This run uses the ASAP7 PDK with modified .lib files. The gates' delay, capacitance and power values were changed, so the results differ from those of the original ASAP7. The other PDK files (.lef, .gds, wire RC) are unchanged.

### src/rtl/instr_fetch.sv
// Instruction fetch unit.
// Issues word-address reads to instruction memory. Each accepted address is
// remembered in a tag FIFO. Each returned word is paired with its address and
// placed in an output queue, which decode drains one entry at a time.
// A shared credit limits in-flight fetches plus buffered entries to DEPTH, so
// the output queue can never overflow.
// After a flush, responses that are still in flight are counted off and
// thrown away.
module instr_fetch #(
  parameter int DEPTH = 2,
  parameter int AW    = 32
) (
  input  logic          clk,
  input  logic          reset,
  input  logic [AW-1:0] pc_in,
  input  logic          pc_valid,
  output logic          pc_ready,
  input  logic          flush,
  output logic          imem_req,
  output logic [AW-1:0] imem_addr,
  input  logic          imem_gnt,
  input  logic          imem_rvalid,
  input  logic [AW-1:0] imem_rdata,
  output logic          if_valid,
  output logic [AW-1:0] if_instr,
  output logic [AW-1:0] if_pc,
  input  logic          id_ready,
  output logic          err_unexp
);

  localparam int CW = $clog2(DEPTH + 1);
  localparam int PW = $clog2(DEPTH);
  localparam logic [CW-1:0] C_ONE   = CW'(1);
  localparam logic [CW:0]   C_DEPTH = (CW + 1)'(DEPTH);

  // Counters
  logic [CW-1:0] r_outst;   // issued, not yet returned
  logic [CW-1:0] r_qcnt;    // entries held in the output queue
  logic [CW-1:0] r_drop;    // returns still owed from before a flush
  logic          r_err;

  // Tag FIFO: addresses of fetches in flight, in issue order
  logic [AW-1:0] r_tag_mem [DEPTH];
  logic [PW-1:0] r_tag_wr;
  logic [PW-1:0] r_tag_rd;

  // Output queue: {pc, instr} pairs waiting for decode
  logic [AW-1:0] r_q_pc    [DEPTH];
  logic [AW-1:0] r_q_instr [DEPTH];
  logic [PW-1:0] r_q_wr;
  logic [PW-1:0] r_q_rd;

  logic [CW:0] w_used;
  logic        w_credit;
  logic        w_hs;
  logic        w_rsp;
  logic        w_enq;
  logic        w_deq;

  // Request handshake and the per-cycle events derived from it
  always_comb begin
    w_used    = {1'b0, r_outst} + {1'b0, r_qcnt};
    w_credit  = w_used < C_DEPTH;
    imem_req  = pc_valid && w_credit && !flush && !reset;
    imem_addr = pc_in;
    pc_ready  = imem_req && imem_gnt;
    w_hs      = pc_ready;
    w_rsp     = imem_rvalid && (r_outst != '0);
    w_enq     = w_rsp && (r_drop == '0) && !flush;
    w_deq     = if_valid && id_ready && !flush;
    if_valid  = r_qcnt != '0;
    if_pc     = r_q_pc[r_q_rd];
    if_instr  = r_q_instr[r_q_rd];
    err_unexp = r_err;
  end

  // Counters, pointers and the sticky error flag
  always_ff @(posedge clk) begin
    // NOTE: every register here is written with <= so all of them update from
    // the same pre-edge values; with = a later line would see an earlier update.
    if (reset) begin
      r_outst  <= '0;
      r_qcnt   <= '0;
      r_drop   <= '0;
      r_err    <= 1'b0;
      r_tag_wr <= '0;
      r_tag_rd <= '0;
      r_q_wr   <= '0;
      r_q_rd   <= '0;
    end else begin
      case ({w_hs, w_rsp})
        2'b10:   r_outst <= r_outst + C_ONE;
        2'b01:   r_outst <= r_outst - C_ONE;
        default: r_outst <= r_outst;
      endcase

      if (flush)
        r_drop <= w_rsp ? (r_outst - C_ONE) : r_outst;
      else if (w_rsp && (r_drop != '0))
        r_drop <= r_drop - C_ONE;

      if (w_hs)  r_tag_wr <= r_tag_wr + 1'b1;
      if (w_rsp) r_tag_rd <= r_tag_rd + 1'b1;

      if (flush) begin
        r_qcnt <= '0;
        r_q_wr <= '0;
        r_q_rd <= '0;
      end else begin
        case ({w_enq, w_deq})
          2'b10:   r_qcnt <= r_qcnt + C_ONE;
          2'b01:   r_qcnt <= r_qcnt - C_ONE;
          default: r_qcnt <= r_qcnt;
        endcase
        if (w_enq) r_q_wr <= r_q_wr + 1'b1;
        if (w_deq) r_q_rd <= r_q_rd + 1'b1;
      end

      if (imem_rvalid && (r_outst == '0))
        r_err <= 1'b1;
    end
  end

  // Tag storage: written on handshake, read only while a fetch is in flight
  always_ff @(posedge clk) begin
    // NOTE: this storage has no reset because the pointers alone decide which
    // entries are live. The output queue below is cleared only so that
    // if_pc and if_instr read as zero out of reset.
    if (w_hs)
      r_tag_mem[r_tag_wr] <= pc_in;
  end

  // Output queue storage: captures the tag and returned word on enqueue
  always_ff @(posedge clk) begin
    if (reset) begin
      for (int i = 0; i < DEPTH; i++) begin
        r_q_pc[i]    <= '0;
        r_q_instr[i] <= '0;
      end
    end else if (w_enq) begin
      r_q_pc[r_q_wr]    <= r_tag_mem[r_tag_rd];
      r_q_instr[r_q_wr] <= imem_rdata;
    end
  end

endmodule
### config.mk
export PLATFORM = asap7
export DESIGN_NAME = instr_fetch
export DESIGN_NICKNAME = d
export VERILOG_FILES = /design/src/rtl/instr_fetch.sv
export SDC_FILE = /design/constraint.sdc
export NUM_CORES = 1
export LEC_CHECK = 0
export BUFFER_PORTS_ARGS = -buffer_cell BUFx2_ASAP7_75t_R
export CAP_MARGIN = 20
export CORE_AREA = 1 1 17.7 17.9
export CORNER = TC
export DETAILED_ROUTE_END_ITERATION = 10
export DIE_AREA = 0 0 18.7 18.9
export HOLD_SLACK_MARGIN = 6.0
export PLACE_DENSITY = 0.71
export SYNTH_ARGS = -nofsm -noshare
export SYNTH_HDL_FRONTEND = slang
export SYNTH_SLANG_ARGS = --single-unit
export TC_NLDM_LIB_FILES = /design/modified/asap7sc7p5t_AO_RVT_TT_nldm_211120.lib /design/modified/asap7sc7p5t_INVBUF_RVT_TT_nldm_220122.lib /design/modified/asap7sc7p5t_OA_RVT_TT_nldm_211120.lib /design/modified/asap7sc7p5t_SIMPLE_RVT_TT_nldm_211120.lib /design/modified/asap7sc7p5t_SEQ_RVT_TT_nldm_220123.lib
### constraint.sdc
# times in ps, capacitances in fF
create_clock -name clk -period 800 [get_ports clk]
set_clock_uncertainty 20 [all_clocks]
set_input_delay 40 -clock clk [delete_from_list [all_inputs] [get_ports clk]]
set_output_delay 40 -clock clk [all_outputs]
set_load 5 [all_outputs]
### asap7_excerpts/config.mk
# Excerpt of asap7/config.mk
# A value set with ?= is a default, which the design's own settings replace.
export DONT_USE_CELLS          = *x1p*_ASAP7* *xp*_ASAP7*
export DONT_USE_CELLS          += SDF* ICG*
export IO_PLACER_H             ?= M4
export IO_PLACER_V             ?= M5
export MIN_ROUTING_LAYER       ?= M2
export MIN_CLK_ROUTING_LAYER   ?= M4
export MAX_ROUTING_LAYER       ?= M7
### asap7_excerpts/tech.lef
# Excerpt of asap7/lef/asap7_tech_1x_201209.lef
LAYER M2
  TYPE ROUTING ;
  DIRECTION HORIZONTAL ;
  WIDTH 0.018 ;
  PITCH 0.045 0.036 ;
END M2
LAYER M3
  TYPE ROUTING ;
  DIRECTION VERTICAL ;
  PITCH 0.036 ;
  WIDTH 0.018 ;
END M3
LAYER M4
  TYPE ROUTING ;
  DIRECTION HORIZONTAL ;
  PITCH 0.048 ;
  WIDTH 0.024 ;
END M4
LAYER M5
  TYPE ROUTING ;
  DIRECTION VERTICAL ;
  PITCH 0.048 ;
  WIDTH 0.024 ;
END M5
LAYER M6
  TYPE ROUTING ;
  DIRECTION HORIZONTAL ;
  PITCH 0.064 ;
  WIDTH 0.032 ;
END M6
LAYER M7
  TYPE ROUTING ;
  DIRECTION VERTICAL ;
  PITCH 0.064 ;
  WIDTH 0.032 ;
  TYPE ROUTING ;
  DIRECTION VERTICAL ;
END M7
# Excerpt of asap7/lef/asap7sc7p5t_28_R_1x_220121a.lef
SITE asap7sc7p5t
  CLASS CORE ;
  SIZE 0.054 BY 0.270 ;
END asap7sc7p5t
### asap7_excerpts/setRC.tcl
# Excerpt of asap7/setRC.tcl
# kohm/um and fF/um, for estimates until the routed wires are extracted.
set_layer_rc -layer M2 -resistance 4.62311E-02 -capacitance 1.84542E-01
set_layer_rc -layer M3 -resistance 3.63251E-02 -capacitance 1.53955E-01
set_layer_rc -layer M4 -resistance 2.03083E-02 -capacitance 1.89434E-01
set_layer_rc -layer M5 -resistance 1.93005E-02 -capacitance 1.71593E-01
set_layer_rc -layer M6 -resistance 1.18619E-02 -capacitance 1.76146E-01
set_layer_rc -layer M7 -resistance 1.25311E-02 -capacitance 1.47030E-01
set_wire_rc -signal -resistance 3.23151E-02 -capacitance 1.73323E-01
set_wire_rc -clock -resistance 5.13971E-02 -capacitance 1.44549E-01
### asap7_excerpts/modified/cells.lib
/* Modified .lib (not the original ASAP7 values) */
/* An excerpt, not the whole library; the values are the modified ones that the flow read. It holds,
   for a selection of cell families, the type with the most total area after synthesis (run 1). Some
   cells of the worst setup path after synthesis (run 1) are included. Delay tables are given for
   some arcs of that path, cut to the rows and columns near its slews and loads. Of an arc's
   conditions, only those that set its delay on the path are kept. Further tables are examples, with
   their first few index points only. Units and nominal conditions, the same in each file, are given
   once. Other cells, attributes and tables are omitted. */
/* /design/modified/asap7sc7p5t_AO_RVT_TT_nldm_211120.lib (modified) */
library (asap7sc7p5t_AO_RVT_TT_nldm_211120) {
  delay_model : table_lookup;
  capacitive_load_unit (1,ff);
  leakage_power_unit : "1pW";
  time_unit : "1ps";
  voltage_unit : "1V";
  nom_voltage : 0.7;
  lu_table_template (delay_template_7x7_x1) {
    variable_1 : input_net_transition;
    variable_2 : total_output_net_capacitance;
  }
  power_lut_template (power_template_7x7_x1) {
    variable_1 : input_transition_time;
    variable_2 : total_output_net_capacitance;
  }
  cell (AO21x1_ASAP7_75t_R) {
    area : 0.08748;
    leakage_power () {
      value : 105.56;
    }
    pin (Y) {
      direction : output;
      function : "(A1 * A2) + (B)";
      timing () {
        related_pin : "A1";
        timing_sense : positive_unate;
        timing_type : combinational;
        cell_rise (delay_template_7x7_x1) {
          index_1 ("5, 10");
          index_2 ("0.72, 1.44, 2.88");
          values ( \
            "25.411, 30.3986, 39.4614", \
            "27.0995, 32.0846, 41.1392" \
          );
        }
      }
      internal_power () {
        related_pin : "B";
        when : "(!A1 * !A2)";
        rise_power (power_template_7x7_x1) {
          index_1 ("5, 10");
          index_2 ("0.72, 1.44");
          values ( \
            "0.0717611, 0.0746395", \
            "0.0688075, 0.0715233" \
          );
        }
      }
    }
    pin (A1) {
      direction : input;
      capacitance : 0.639429;
      rise_capacitance : 0.639429;
      fall_capacitance : 0.629601;
    }
    pin (A2) {
      direction : input;
      capacitance : 0.655523;
      rise_capacitance : 0.655523;
      fall_capacitance : 0.655051;
    }
    pin (B) {
      direction : input;
      capacitance : 0.656348;
      rise_capacitance : 0.649186;
      fall_capacitance : 0.656348;
    }
  }
}
/* /design/modified/asap7sc7p5t_INVBUF_RVT_TT_nldm_220122.lib (modified) */
library (asap7sc7p5t_INVBUF_RVT_TT_nldm_211120) {
  lu_table_template (delay_template_7x7_x1) {
    variable_1 : input_net_transition;
    variable_2 : total_output_net_capacitance;
  }
  cell (BUFx12f_ASAP7_75t_R) {
    area : 0.26244;
    pin (Y) {
      direction : output;
      function : "A";
      timing () {
        related_pin : "A";
        timing_sense : positive_unate;
        timing_type : combinational;
        cell_fall (delay_template_7x7_x1) {
          index_1 ("10, 20, 40, 80");
          index_2 ("5.76, 11.52, 23.04, 46.08");
          values ( \
            "17.2153, 19.4639, 23.223, 29.8609", \
            "20.5414, 22.7817, 26.5148, 33.1565", \
            "26.2094, 28.5237, 32.3599, 39.0677", \
            "33.9702, 36.4734, 40.4823, 47.3765" \
          );
        }
      }
    }
    pin (A) {
      direction : input;
      capacitance : 2.95203;
      rise_capacitance : 2.95203;
      fall_capacitance : 2.95018;
    }
  }
  cell (BUFx2_ASAP7_75t_R) {
    area : 0.0729;
    leakage_power () {
      value : 105.048;
    }
    pin (Y) {
      direction : output;
      function : "A";
    }
    pin (A) {
      direction : input;
      capacitance : 0.673192;
      rise_capacitance : 0.673192;
      fall_capacitance : 0.67313;
    }
  }
  cell (BUFx5_ASAP7_75t_R) {
    area : 0.11664;
    pin (Y) {
      direction : output;
      function : "A";
      timing () {
        related_pin : "A";
        timing_sense : positive_unate;
        timing_type : combinational;
        cell_fall (delay_template_7x7_x1) {
          index_1 ("20, 40");
          index_2 ("11.52, 23.04");
          values ( \
            "33.6258, 41.5051", \
            "40.2997, 48.169" \
          );
        }
      }
    }
    pin (A) {
      direction : input;
      capacitance : 0.793544;
      rise_capacitance : 0.793544;
      fall_capacitance : 0.79301;
    }
  }
  cell (INVx1_ASAP7_75t_R) {
    area : 0.04374;
    leakage_power () {
      value : 35.2996;
    }
    pin (Y) {
      direction : output;
      function : "!A";
      timing () {
        related_pin : "A";
        timing_sense : negative_unate;
        timing_type : combinational;
        cell_rise (delay_template_7x7_x1) {
          index_1 ("5, 10");
          index_2 ("0.72, 1.44");
          values ( \
            "5.87108, 8.36506", \
            "7.39446, 9.87351" \
          );
        }
      }
    }
    pin (A) {
      direction : input;
      capacitance : 0.557935;
      rise_capacitance : 0.557935;
      fall_capacitance : 0.557682;
    }
  }
}
/* /design/modified/asap7sc7p5t_OA_RVT_TT_nldm_211120.lib (modified) */
library (asap7sc7p5t_OA_RVT_TT_nldm_211120) {
  lu_table_template (delay_template_7x7_x1) {
    variable_1 : input_net_transition;
    variable_2 : total_output_net_capacitance;
  }
  cell (OA211x2_ASAP7_75t_R) {
    area : 0.11664;
    pin (Y) {
      direction : output;
      function : "(A1 * B * C) + (A2 * B * C)";
      timing () {
        related_pin : "B";
        timing_sense : positive_unate;
        timing_type : combinational;
        when : "(A1 * !A2 * C)";
        cell_rise (delay_template_7x7_x1) {
          index_1 ("20, 40");
          index_2 ("1.44, 2.88");
          values ( \
            "49.4933, 56.2001", \
            "57.1458, 63.729" \
          );
        }
      }
    }
    pin (A1) {
      direction : input;
      capacitance : 0.517378;
      rise_capacitance : 0.51211;
      fall_capacitance : 0.517378;
    }
    pin (A2) {
      direction : input;
      capacitance : 0.547922;
      rise_capacitance : 0.54765;
      fall_capacitance : 0.547922;
    }
    pin (B) {
      direction : input;
      capacitance : 0.417441;
      rise_capacitance : 0.417441;
      fall_capacitance : 0.410802;
    }
    pin (C) {
      direction : input;
      capacitance : 0.428721;
      rise_capacitance : 0.428721;
      fall_capacitance : 0.419607;
    }
  }
  cell (OAI21x1_ASAP7_75t_R) {
    area : 0.11664;
    leakage_power () {
      value : 149.891;
    }
    pin (Y) {
      direction : output;
      function : "(!A1 * !A2) + (!B)";
    }
    pin (A1) {
      direction : input;
      capacitance : 1.17914;
      rise_capacitance : 1.17914;
      fall_capacitance : 1.16287;
    }
    pin (A2) {
      direction : input;
      capacitance : 1.00965;
      rise_capacitance : 1.00965;
      fall_capacitance : 1.00957;
    }
    pin (B) {
      direction : input;
      capacitance : 1.32573;
      rise_capacitance : 1.32346;
      fall_capacitance : 1.32573;
    }
  }
}
/* /design/modified/asap7sc7p5t_SIMPLE_RVT_TT_nldm_211120.lib (modified) */
library (asap7sc7p5t_SIMPLE_RVT_TT_nldm_211120) {
  lu_table_template (delay_template_7x7_x1) {
    variable_1 : input_net_transition;
    variable_2 : total_output_net_capacitance;
  }
  power_lut_template (power_template_7x7_x1) {
    variable_1 : input_transition_time;
    variable_2 : total_output_net_capacitance;
  }
  cell (AND2x2_ASAP7_75t_R) {
    area : 0.08748;
    leakage_power () {
      value : 76.3909;
    }
    pin (Y) {
      direction : output;
      function : "(A * B)";
    }
    pin (A) {
      direction : input;
      capacitance : 0.483326;
      rise_capacitance : 0.483326;
      fall_capacitance : 0.470103;
    }
    pin (B) {
      direction : input;
      capacitance : 0.526322;
      rise_capacitance : 0.526025;
      fall_capacitance : 0.526322;
    }
  }
  cell (AND2x4_ASAP7_75t_R) {
    area : 0.1458;
    pin (Y) {
      direction : output;
      function : "(A * B)";
      timing () {
        related_pin : "A";
        timing_sense : positive_unate;
        timing_type : combinational;
        cell_fall (delay_template_7x7_x1) {
          index_1 ("40, 80");
          index_2 ("2.88, 5.76");
          values ( \
            "36.4769, 40.0766", \
            "47.5146, 51.4979" \
          );
        }
      }
    }
    pin (A) {
      direction : input;
      capacitance : 1.02282;
      rise_capacitance : 1.02282;
      fall_capacitance : 1.00014;
    }
    pin (B) {
      direction : input;
      capacitance : 0.986417;
      rise_capacitance : 0.98545;
      fall_capacitance : 0.986417;
    }
  }
  cell (NAND2x1_ASAP7_75t_R) {
    area : 0.08748;
    leakage_power () {
      value : 74.8131;
    }
    pin (Y) {
      direction : output;
      function : "(!A) + (!B)";
      timing () {
        related_pin : "B";
        timing_sense : negative_unate;
        timing_type : combinational;
        cell_rise (delay_template_7x7_x1) {
          index_1 ("10, 20");
          index_2 ("0.72, 1.44");
          values ( \
            "15.7511, 20.4113", \
            "20.628, 26.0088" \
          );
        }
      }
      internal_power () {
        related_pin : "B";
        rise_power (power_template_7x7_x1) {
          index_1 ("5, 10");
          index_2 ("0.72, 1.44, 2.88");
          values ( \
            "0.126032, 0.131045, 0.135106", \
            "0.121074, 0.125002, 0.129545" \
          );
        }
      }
    }
    pin (A) {
      direction : input;
      capacitance : 1.29714;
      rise_capacitance : 1.29714;
      fall_capacitance : 1.2497;
    }
    pin (B) {
      direction : input;
      capacitance : 1.29733;
      rise_capacitance : 1.29538;
      fall_capacitance : 1.29733;
    }
  }
  cell (NOR2x1_ASAP7_75t_R) {
    area : 0.08748;
    leakage_power () {
      value : 64.009;
    }
    pin (Y) {
      direction : output;
      function : "(!A * !B)";
      timing () {
        related_pin : "A";
        timing_sense : negative_unate;
        timing_type : combinational;
        cell_rise (delay_template_7x7_x1) {
          index_1 ("5, 10");
          index_2 ("0.72, 1.44");
          values ( \
            "8.16661, 10.6354", \
            "9.48967, 11.9779" \
          );
        }
      }
    }
    pin (A) {
      direction : input;
      capacitance : 1.19162;
      rise_capacitance : 1.14685;
      fall_capacitance : 1.19162;
    }
    pin (B) {
      direction : input;
      capacitance : 1.21044;
      rise_capacitance : 1.21044;
      fall_capacitance : 1.2075;
    }
  }
  cell (OR3x1_ASAP7_75t_R) {
    area : 0.08748;
    leakage_power () {
      value : 64.2112;
    }
    pin (Y) {
      direction : output;
      function : "(A) + (B) + (C)";
    }
    pin (A) {
      direction : input;
      capacitance : 0.579679;
      rise_capacitance : 0.579679;
      fall_capacitance : 0.577624;
    }
    pin (B) {
      direction : input;
      capacitance : 0.542001;
      rise_capacitance : 0.530908;
      fall_capacitance : 0.542001;
    }
    pin (C) {
      direction : input;
      capacitance : 0.542281;
      rise_capacitance : 0.530154;
      fall_capacitance : 0.542281;
    }
  }
  cell (OR5x1_ASAP7_75t_R) {
    area : 0.11664;
    pin (Y) {
      direction : output;
      function : "(A) + (B) + (C) + (D) + (E)";
      timing () {
        related_pin : "D";
        timing_sense : positive_unate;
        timing_type : combinational;
        cell_fall (delay_template_7x7_x1) {
          index_1 ("5, 10, 20, 40");
          index_2 ("1.44, 2.88");
          values ( \
            "60.038, 68.9244", \
            "61.4509, 70.3007", \
            "63.8946, 72.7748", \
            "68.2408, 77.095" \
          );
        }
      }
    }
    pin (A) {
      direction : input;
      capacitance : 0.506328;
      rise_capacitance : 0.506328;
      fall_capacitance : 0.504991;
    }
    pin (B) {
      direction : input;
      capacitance : 0.460274;
      rise_capacitance : 0.448993;
      fall_capacitance : 0.460274;
    }
    pin (C) {
      direction : input;
      capacitance : 0.458646;
      rise_capacitance : 0.447042;
      fall_capacitance : 0.458646;
    }
    pin (D) {
      direction : input;
      capacitance : 0.459263;
      rise_capacitance : 0.4479;
      fall_capacitance : 0.459263;
    }
    pin (E) {
      direction : input;
      capacitance : 0.495825;
      rise_capacitance : 0.483639;
      fall_capacitance : 0.495825;
    }
  }
  cell (XOR2x2_ASAP7_75t_R) {
    area : 0.16038;
    leakage_power () {
      value : 150.756;
    }
    pin (Y) {
      direction : output;
      function : "(A * !B) + (!A * B)";
      timing () {
        related_pin : "A";
        timing_sense : positive_unate;
        timing_type : combinational;
        when : "!B";
        cell_rise (delay_template_7x7_x1) {
          index_1 ("5, 10");
          index_2 ("1.44, 2.88, 5.76");
          values ( \
            "27.1009, 31.697, 39.5741", \
            "28.5201, 33.1131, 40.9901" \
          );
        }
      }
    }
    pin (A) {
      direction : input;
      capacitance : 0.884004;
      rise_capacitance : 0.805581;
      fall_capacitance : 0.884004;
    }
    pin (B) {
      direction : input;
      capacitance : 0.93315;
      rise_capacitance : 0.93315;
      fall_capacitance : 0.925764;
    }
  }
}
/* /design/modified/asap7sc7p5t_SEQ_RVT_TT_nldm_220123.lib (modified) */
library (asap7sc7p5t_SEQ_RVT_TT_nldm_220123) {
  lu_table_template (delay_template_7x7) {
    variable_1 : input_net_transition;
    variable_2 : total_output_net_capacitance;
  }
  power_lut_template (passive_power_template_7x1) {
    variable_1 : input_transition_time;
  }
  cell (DFFHQNx1_ASAP7_75t_R) {
    area : 0.2916;
    leakage_power () {
      value : 114.868;
    }
    pin (QN) {
      direction : output;
      function : "IQN";
      timing () {
        related_pin : "CLK";
        timing_sense : non_unate;
        timing_type : rising_edge;
        cell_fall (delay_template_7x7) {
          index_1 ("5, 10");
          index_2 ("2.88, 5.76");
          values ( \
            "86.649, 104.916", \
            "89.2042, 107.471" \
          );
        }
      }
    }
    pin (CLK) {
      direction : input;
      capacitance : 0.446252;
      rise_capacitance : 0.445999;
      fall_capacitance : 0.446252;
      internal_power () {
        when : "(!D * !QN)";
        fall_power (passive_power_template_7x1) {
          index_1 ("5, 10");
          values ( \
            "0.573837, 0.570405" \
          );
        }
      }
    }
    pin (D) {
      direction : input;
      capacitance : 0.525293;
      rise_capacitance : 0.525293;
      fall_capacitance : 0.522364;
    }
    ff (IQN,IQNN) {
      clocked_on : "CLK";
      next_state : "!D";
    }
  }
}
(results with the modified .lib)
Cells and area after synthesis (run 1), for the excerpt's cell types
instances and area
  cell type                      count  area of all instances (um^2)
  DFFHQNx1                       205    59.778
  NAND2x1                        134    11.722
  AO21x1                         101    8.835
  OAI21x1                        66     7.698
  OA211x2                        64     7.465
  BUFx2                          89     6.488
  NOR2x1                         69     6.036
  OR3x1                          64     5.599
  AND2x2                         40     3.499
  INVx1                          72     3.149
  BUFx12f                        3      0.787
  XOR2x2                         2      0.321
  OR5x1                          2      0.233
  AND2x4                         1      0.146
  BUFx5                          1      0.117
  types not in the excerpt (14)  148    14.667
  all cells                      1061   136.542

Slew, load and delay along the worst setup path after synthesis (run 1)
OpenSTA, ideal clock, no wires.

start of the path
  path type = register -> register
  clock arrival at the launching flip-flop = 0.0 ps

arcs
  cell type  pins     edges       input slew (ps)  fanout  load (fF)  arc delay (ps)
  DFFHQNx1   CLK->QN  rise->fall  0.0              6       4.82       96.4
  AND2x4     A->Y     fall->fall  69.4             4       2.11       43.5
  OR5x1      D->Y     fall->fall  12.5             2       1.47       62.2
  BUFx5      A->Y     fall->fall  27.4             10      14.77      38.3
  BUFx12f    A->Y     fall->fall  25.6             10      12.97      24.9
  NAND2x1    B->Y     fall->rise  12.8             1       0.42       15.1
  OA211x2    B->Y     rise->rise  29.3             1       0.53       48.8

end of the path
  arrival = 329.2 ps
  required time = 748.9 ps
  path slack = 419.6 ps

(results with the modified .lib)
==> results of run 1 <==
per-layer routing:
metal | up-vias | routed length [microns] | GRT usage
M1 | 4189 | - | -
M2 | 5116 | 1060 | 0.210
M3 | 506 | 1280 | 0.182
M4 | 104 | 287 | 0.0274
M5 | 0 | 79 | 0.0206
M6 | 0 | 0 | 0
M7 | - | 0 | 0
power by group through the flow:
stage	clock network, mW	registers (mW)	logic (mW)
after floorplan	0	0.362	0.0730
after detailed placement	0	0.364	0.0836
after global placement	0	0.364	0.0829
after global routing	0.181	0.354	0.113
final	0.169	0.354	0.107
after CTS	0.171	0.354	0.104
state kept, by name (all words and copies together) (netlist names), named ones only:
register	count
r_q_rd	1
r_q_wr	1
r_q_instr	64
r_outst	2
r_tag_wr	1
r_drop	2
r_tag_rd	1
r_q_pc	64
r_qcnt	2
r_tag_mem	64
err_unexp	1
cells by family after synthesis:
family,share of synthesized area
and+or+nand+nor,0.232
AOI/OAI and AO/OA,0.234
DFF,0.438
buffers and inverters,0.0919
xor gates and xnor gates,0.00352
placed cells by master, fill, tap and decap left out:
master / n
INVx5: 1
AOI211x1: 1
AO21x1: 101
XOR2x2: 2
NAND2x1: 134
AND3x1: 5
BUFx5: 3
INVx1: 80
OR5x1: 2
AOI221x1: 1
NOR2x1: 69
OA21x2: 71
BUFx8: 18
DFFHQNx1: 203
AND5x1: 2
BUFx4f: 3
BUFx24: 1
BUFx4: 3
AND2x4: 1
NAND2x2: 1
OR2x2: 34
OAI21x1: 66
AND2x2: 40
BUFx2: 438
AND4x1: 5
OR3x1: 64
OR4x1: 2
AO22x1: 1
AOI21x1: 2
BUFx6f: 3
DFFHQNx3: 1
DFFHQNx2: 1
OA211x2: 64
XNOR2x2: 1
BUFx3: 6
cells in the mapped netlist:
master and n:
AND3x1 5, AND2x2 40, AO22x1 1, AND4x1 5, AOI211x1 1, XOR2x2 2
INVx1 72, OR4x1 2, AOI221x1 1, NAND2x1 134, AO21x1 101, BUFx3 19
OR3x1 64, AND5x1 2, XNOR2x2 1, BUFx5 1, AND2x4 1, AOI21x1 2
DFFHQNx1 205, OA211x2 64, BUFx12f 3, OR2x2 34, NAND2x2 1, OA21x2 71
BUFx2 89, BUFx4f 3, NOR2x1 69, OAI21x1 66, OR5x1 2
worst paths after layout:
path | from | end | slack [ps]
max | flop | if_pc[10] | 277
min | pc_in[23] | r_tag_mem[1][23] | 10
max reg2reg | r_outst[0] | r_q_instr[1][20] | 282
min reg2reg | r_q_pc[1][0] | r_q_pc[1][0] | 73
worst min-delay path: cells and delay by family:
family	cells	cell delay, ps
buffers and inverters	4	67
AO/OA/AOI/OAI	1	30
metrics by stage:
| stage | worst slack, ps | area, sq um | utilization | instances |
|---|---|---|---|---|
| 5_1_grt | 260 | 169 | 0.606 | 1554 |
| 4_1_cts | 292 | 166 | 0.597 | 1526 |
| 2_1_floorplan | 420 | 137 | - | 1061 |
| 6_report | 277 | 169 | 0.606 | 1554 |
| 3_3_place_gp | 307 | 144 | 0.518 | 1249 |
| 3_5_place_dp | 303 | 144 | 0.518 | 1249 |
area by class of cell:
cell class | instances | area (sq um)
fill | 1412 | 110
clock inverter | 9 | 0.452
clock buffer | 27 | 4.16
tap | 124 | 3.62
inverter | 72 | 3.15
sequential | 205 | 59.8
timing repair buffer | 448 | 33.3
multi-input combinational | 669 | 64.2
repair_timing:
item	CTS	global route
hold endpoints to repair	137	45
gates resized for setup	0	0
hold buffers	241	27
==> flow_metrics.env, run 1 <==
export IMPL_status="finished, final reports clean"
export IMPL_ioPinCount=171
export IMPL_rows=62
export IMPL_max_freq_mhz=1910
export IMPL_htreeDepth=1
export IMPL_cpPeakStageDelay_ps=102
export IMPL_ys_ff_latch=205
export IMPL_cts_setup_buffers=0
export IMPL_wl_per_cell_microns=1.74
export IMPL_dr_total_vias=9915
export IMPL_yosys_area_top_type="DFFHQNx1"
export IMPL_critPathCaptureType="primary output"
export IMPL_cp_depth=4
export IMPL_clkPwrFrac=0.268
export IMPL_drtPass1Iterations=3
export IMPL_rsz0062_at_grt="no"
export IMPL_final_max_slew_viol_count=0
export IMPL_combinationalPowerShare=0.170
export IMPL_hpwl_mm=1.51
export IMPL_setup_viol_count_final=0
export IMPL_finalSetupTns_ps=0
export IMPL_grt_overflow=0
export IMPL_drv_cap=0
export IMPL_min_period_ps=523
export IMPL_cts_tree="built"
export IMPL_drcViolationCount=0
export IMPL_io_buffers=170
export IMPL_p_int_mw=0.461
export IMPL_cp_data_arrival_time_ps=463
export IMPL_grt_pass1_vias=9213
export IMPL_initial_utilization=0.490
export IMPL_cpMaxStageDelayCell="DFFHQNx3"
export IMPL_syn_area_per_cell_sq_um=0.129
export IMPL_yosysTopAreaCellShare=0.438
export IMPL_fin_nets=1488
export IMPL_cts_root_buf="BUFx4"
export IMPL_slew_limit_headroom=0.130
export IMPL_whs_ps=9.69
export IMPL_worst_pin_slew_ps=278
export IMPL_crit_buf_inv=2
export IMPL_path_clk_slew_ps=15
export IMPL_power_total_mw=0.630
export IMPL_die_h_microns=18.9
export IMPL_crit_fanout=128
export IMPL_reg2regPathDepth=6
export IMPL_ir_worst_vdd_mv=2.24
export IMPL_path_class="flop to primary output"
export IMPL_via_per_inst=6.38
export IMPL_die_area_sq_um=353
export IMPL_ant_nets=0
export IMPL_antenna_cells=0
export IMPL_crit_family="flip-flops"
export IMPL_insertion_delay_ps=91
export IMPL_worstSetupStartpointType="flop"
export IMPL_clock_sinks=205
export IMPL_swShare=0.269
export IMPL_yosysSeqAreaShare=0.438
export IMPL_yosysUniqueCellTypes=29
export IMPL_worstPathCellList="BUFx6f, NAND2x1, OA21x2, BUFx2"
export IMPL_cts_path_max_buffers=3
export IMPL_grt_max_degree=129
export IMPL_power_leakage_nw=124
export IMPL_gp_congestion=0.517
export IMPL_grt_first_pass_wirelength_mm=4.32
export IMPL_grt_usage=0.0902
export IMPL_fin_crit_sh=0.654
export IMPL_dr_first_iter_drc_count=244
export IMPL_dieWidth_microns=18.7
export IMPL_p_per_area_mw_per_mm2=3740
export IMPL_fp_coreArea_sq_um=278
export IMPL_power_switching_mw=0.170
export IMPL_ys_top_cells_by_area="DFFHQNx1, NAND2x1, AO21x1, OAI21x1, OA211x2"
export IMPL_syn_inst=1061
export IMPL_hold_depth=5
export IMPL_hold_viol_final=0
export IMPL_finalWirelength_mm=2.70
export IMPL_ys_warn_count=1
export IMPL_syn2layout_area_growth_pct=23.6
export IMPL_hp_class="input pin to flop"
export IMPL_syn_nets=1132
export IMPL_cp_required_ps=740
export IMPL_layout_drive_gt1_share=0.484
export IMPL_syn_area_sq_um=137
export IMPL_seqPwrFrac=0.561
export IMPL_cts_buffers=21
No activity file was read; power rests on OpenSTA's default activity.
==> inputs of run 2 (changes only) <==
==> constraint.sdc (replaced) <==
# times in ps, capacitances in fF
create_clock -name clk -period 498 [get_ports clk]
set_clock_uncertainty 20 [all_clocks]
set_input_delay 24.9 -clock clk [delete_from_list [all_inputs] [get_ports clk]]
set_output_delay 24.9 -clock clk [all_outputs]
set_load 5 [all_outputs]
(results with the modified .lib)
==> run 2 against run 1 <==
Total power increased by 64%. Setup slack got worse by 250 ps. Register-to-register slack got worse by 260 ps. Die area unchanged. Global-route usage increased by 0.34 points. Wire length increased by 7.7%. Final cell count increased by 5.7%. Largest power group unchanged. Largest cell class unchanged. Non-clock buffer count increased by 90. Design area increased by 4.2%.
==> flow_metrics.env, run 2 (synthesis gave the netlist of run 1 again) <==
export IMPL_hold_viol_final=0
export IMPL_io_buffers=170
export IMPL_min_to="r_tag_mem[1][20]"
export IMPL_fin_util=0.631
export IMPL_fin_ws_ps=22.2
export IMPL_gp_congestion=0.522
export IMPL_cp_required_ps=549
export IMPL_setup_viol_count_final=0
export IMPL_final_max_slew_viol_count=0
export IMPL_wl_m3_mm=1.41
export IMPL_grt_overflow=0
export IMPL_cpPeakStageDelay_ps=120
export IMPL_cpMaxStageDelayCell="DFFHQNx1"
export IMPL_drtPass1Iterations=4
export IMPL_dr_first_iter_drc_count=226
export IMPL_slew_limit_headroom=0.185
export IMPL_dieWidth_microns=18.7
export IMPL_max_freq_mhz=2100
export IMPL_critPathCaptureType="flop"
export IMPL_whs_ps=10.0
export IMPL_rows=62
export IMPL_r2r_end="r_q_instr[1][27]"
export IMPL_grt_pass1_vias=9351
export IMPL_worstSetupStartpointType="flop"
export IMPL_layout_common_cells="BUFx2, DFFHQNx1, NAND2x1, AO21x1, INVx1"
export IMPL_layout_drive_gt1_share=0.518
export IMPL_grt_usage=0.0936
export IMPL_rsz0062_at_grt="no"
export IMPL_initial_utilization=0.490
export IMPL_p_per_area_mw_per_mm2=5860
export IMPL_min_period_ps=476
export IMPL_finalSetupTns_ps=0
export IMPL_wl_m2_mm=1.14
export IMPL_hold_depth=6
export IMPL_drv_cap=0
export IMPL_htreeDepth=1
export IMPL_ant_nets=0
export IMPL_final_common_cell="BUFx2"
export IMPL_top_regs="r_q_instr: 64 flops, r_q_pc: 64 flops, r_tag_mem: 64 flops"
export IMPL_path_clk_slew_ps=16
export IMPL_crit_fanout=65
export IMPL_reg2regPathDepth=6
export IMPL_regToRegSetupSlack_ps=22
export IMPL_clock_sinks=205
export IMPL_dp_worst_setup_slack_ps=61.4
export IMPL_worst_pin_slew_ps=261
export IMPL_cts_root_buf="BUFx4"
export IMPL_power_total_mw=1.03
export IMPL_drcViolationCount=0
export IMPL_finalWirelength_mm=2.91
export IMPL_dr_total_vias=10500
export IMPL_cts_path_max_buffers=3
export IMPL_insertion_delay_ps=92
export IMPL_grt_max_degree=99
export IMPL_fin_nets=1578
export IMPL_wl_m4_microns=269
export IMPL_die_area_sq_um=353
export IMPL_path_class="flop to flop"
export IMPL_fin_crit_sh=0.955
export IMPL_fp_coreArea_sq_um=278
export IMPL_wl_per_cell_microns=1.77
export IMPL_worstReg2RegStart="r_outst[0]"
export IMPL_cts_setup_buffers=0
export IMPL_antenna_cells=0
export IMPL_hp_class="input pin to flop"
export IMPL_hpwl_mm=1.60
export IMPL_cts_buffers=21
export IMPL_worstPathCellList="AND2x4, OR5x1, BUFx6f, NAND2x1, OA211x2, BUFx2"
export IMPL_top_layer="M5"
export IMPL_status="finished, final reports clean"
export IMPL_grt_first_pass_wirelength_mm=4.44
export IMPL_holdCritStartpoint="pc_in[20]"
export IMPL_ir_worst_vdd_mv=2.93
export IMPL_die_h_microns=18.9
export IMPL_cts_tree="built"
export IMPL_cp_data_arrival_time_ps=527
export IMPL_syn2layout_area_growth_pct=28.7
export IMPL_via_per_inst=6.42
export IMPL_ioPinCount=171
export IMPL_power_leakage_nw=132
==> run 2: worst max path at each step <==
stage                          start  cells past startpoint          endpoint  slack (ps)
after floorplan           r_outst[1]                      6  r_q_instr[1][10]         118
after CTS                       flop                      4         if_pc[16]          47
after detailed placement  r_outst[0]                      5  r_q_instr[0][25]          61
after global placement    r_outst[0]                      5  r_q_instr[0][22]          66
final                     r_outst[0]                      6  r_q_instr[1][27]          22
after global routing      r_outst[0]                      6  r_q_instr[0][25]          20
==> run 2: critical path: cells and delay by family, from the launching register on <==
kind / cells / cell delay, ps
buffers and inverters: 2 / 59
AOI/OAI and AO/OA: 1 / 57
DFF: 1 / 120
and+or+nand+nor: 3 / 157
==> run 2: where the power goes <==
| part | switching, mW | total (mW) | leakage, nW | internal (mW) |
|---|---|---|---|---|
| registers | 0.0251 | 0.568 | 22.7 | 0.543 |
| logic | 0.0909 | 0.184 | 104 | 0.0929 |
| clock network | 0.165 | 0.279 | 4.76 | 0.114 |
==> run 2: through the flow <==
stage / instances / instance area [sq um]
after floorplan: 1061 / 137
after global placement: 1256 / 145
after detailed placement: 1256 / 145
after CTS: 1549 / 169
after global routing: 1642 / 176
final: 1642 / 176
==> run 2: timing repair <==
item | in CTS | in global routing
hold endpoints to repair | 140 | 55
resized for setup | 0 | 1
hold buffers | 259 | 93
endpoints found under the setup margin | 0 | 6
==> run 2: cell type report <==
type | count | area, sq um
Sequential cell | 205 | 59.8
Timing Repair Buffer | 538 | 40.0
Clock inverter | 5 | 0.539
Multi-Input combinational cell | 669 | 64.3
Inverter | 72 | 3.15
Fill cell | 1332 | 103
Clock buffer | 29 | 4.39
Tap cell | 124 | 3.62
==> run 2: routing by layer <==
layer,GRT usage,vias to the layer above
M7,0,-
M1,-,4367
M4,0.0268,106
M2,0.220,5564
M3,0.188,508
M6,0,0
M5,0.0217,0
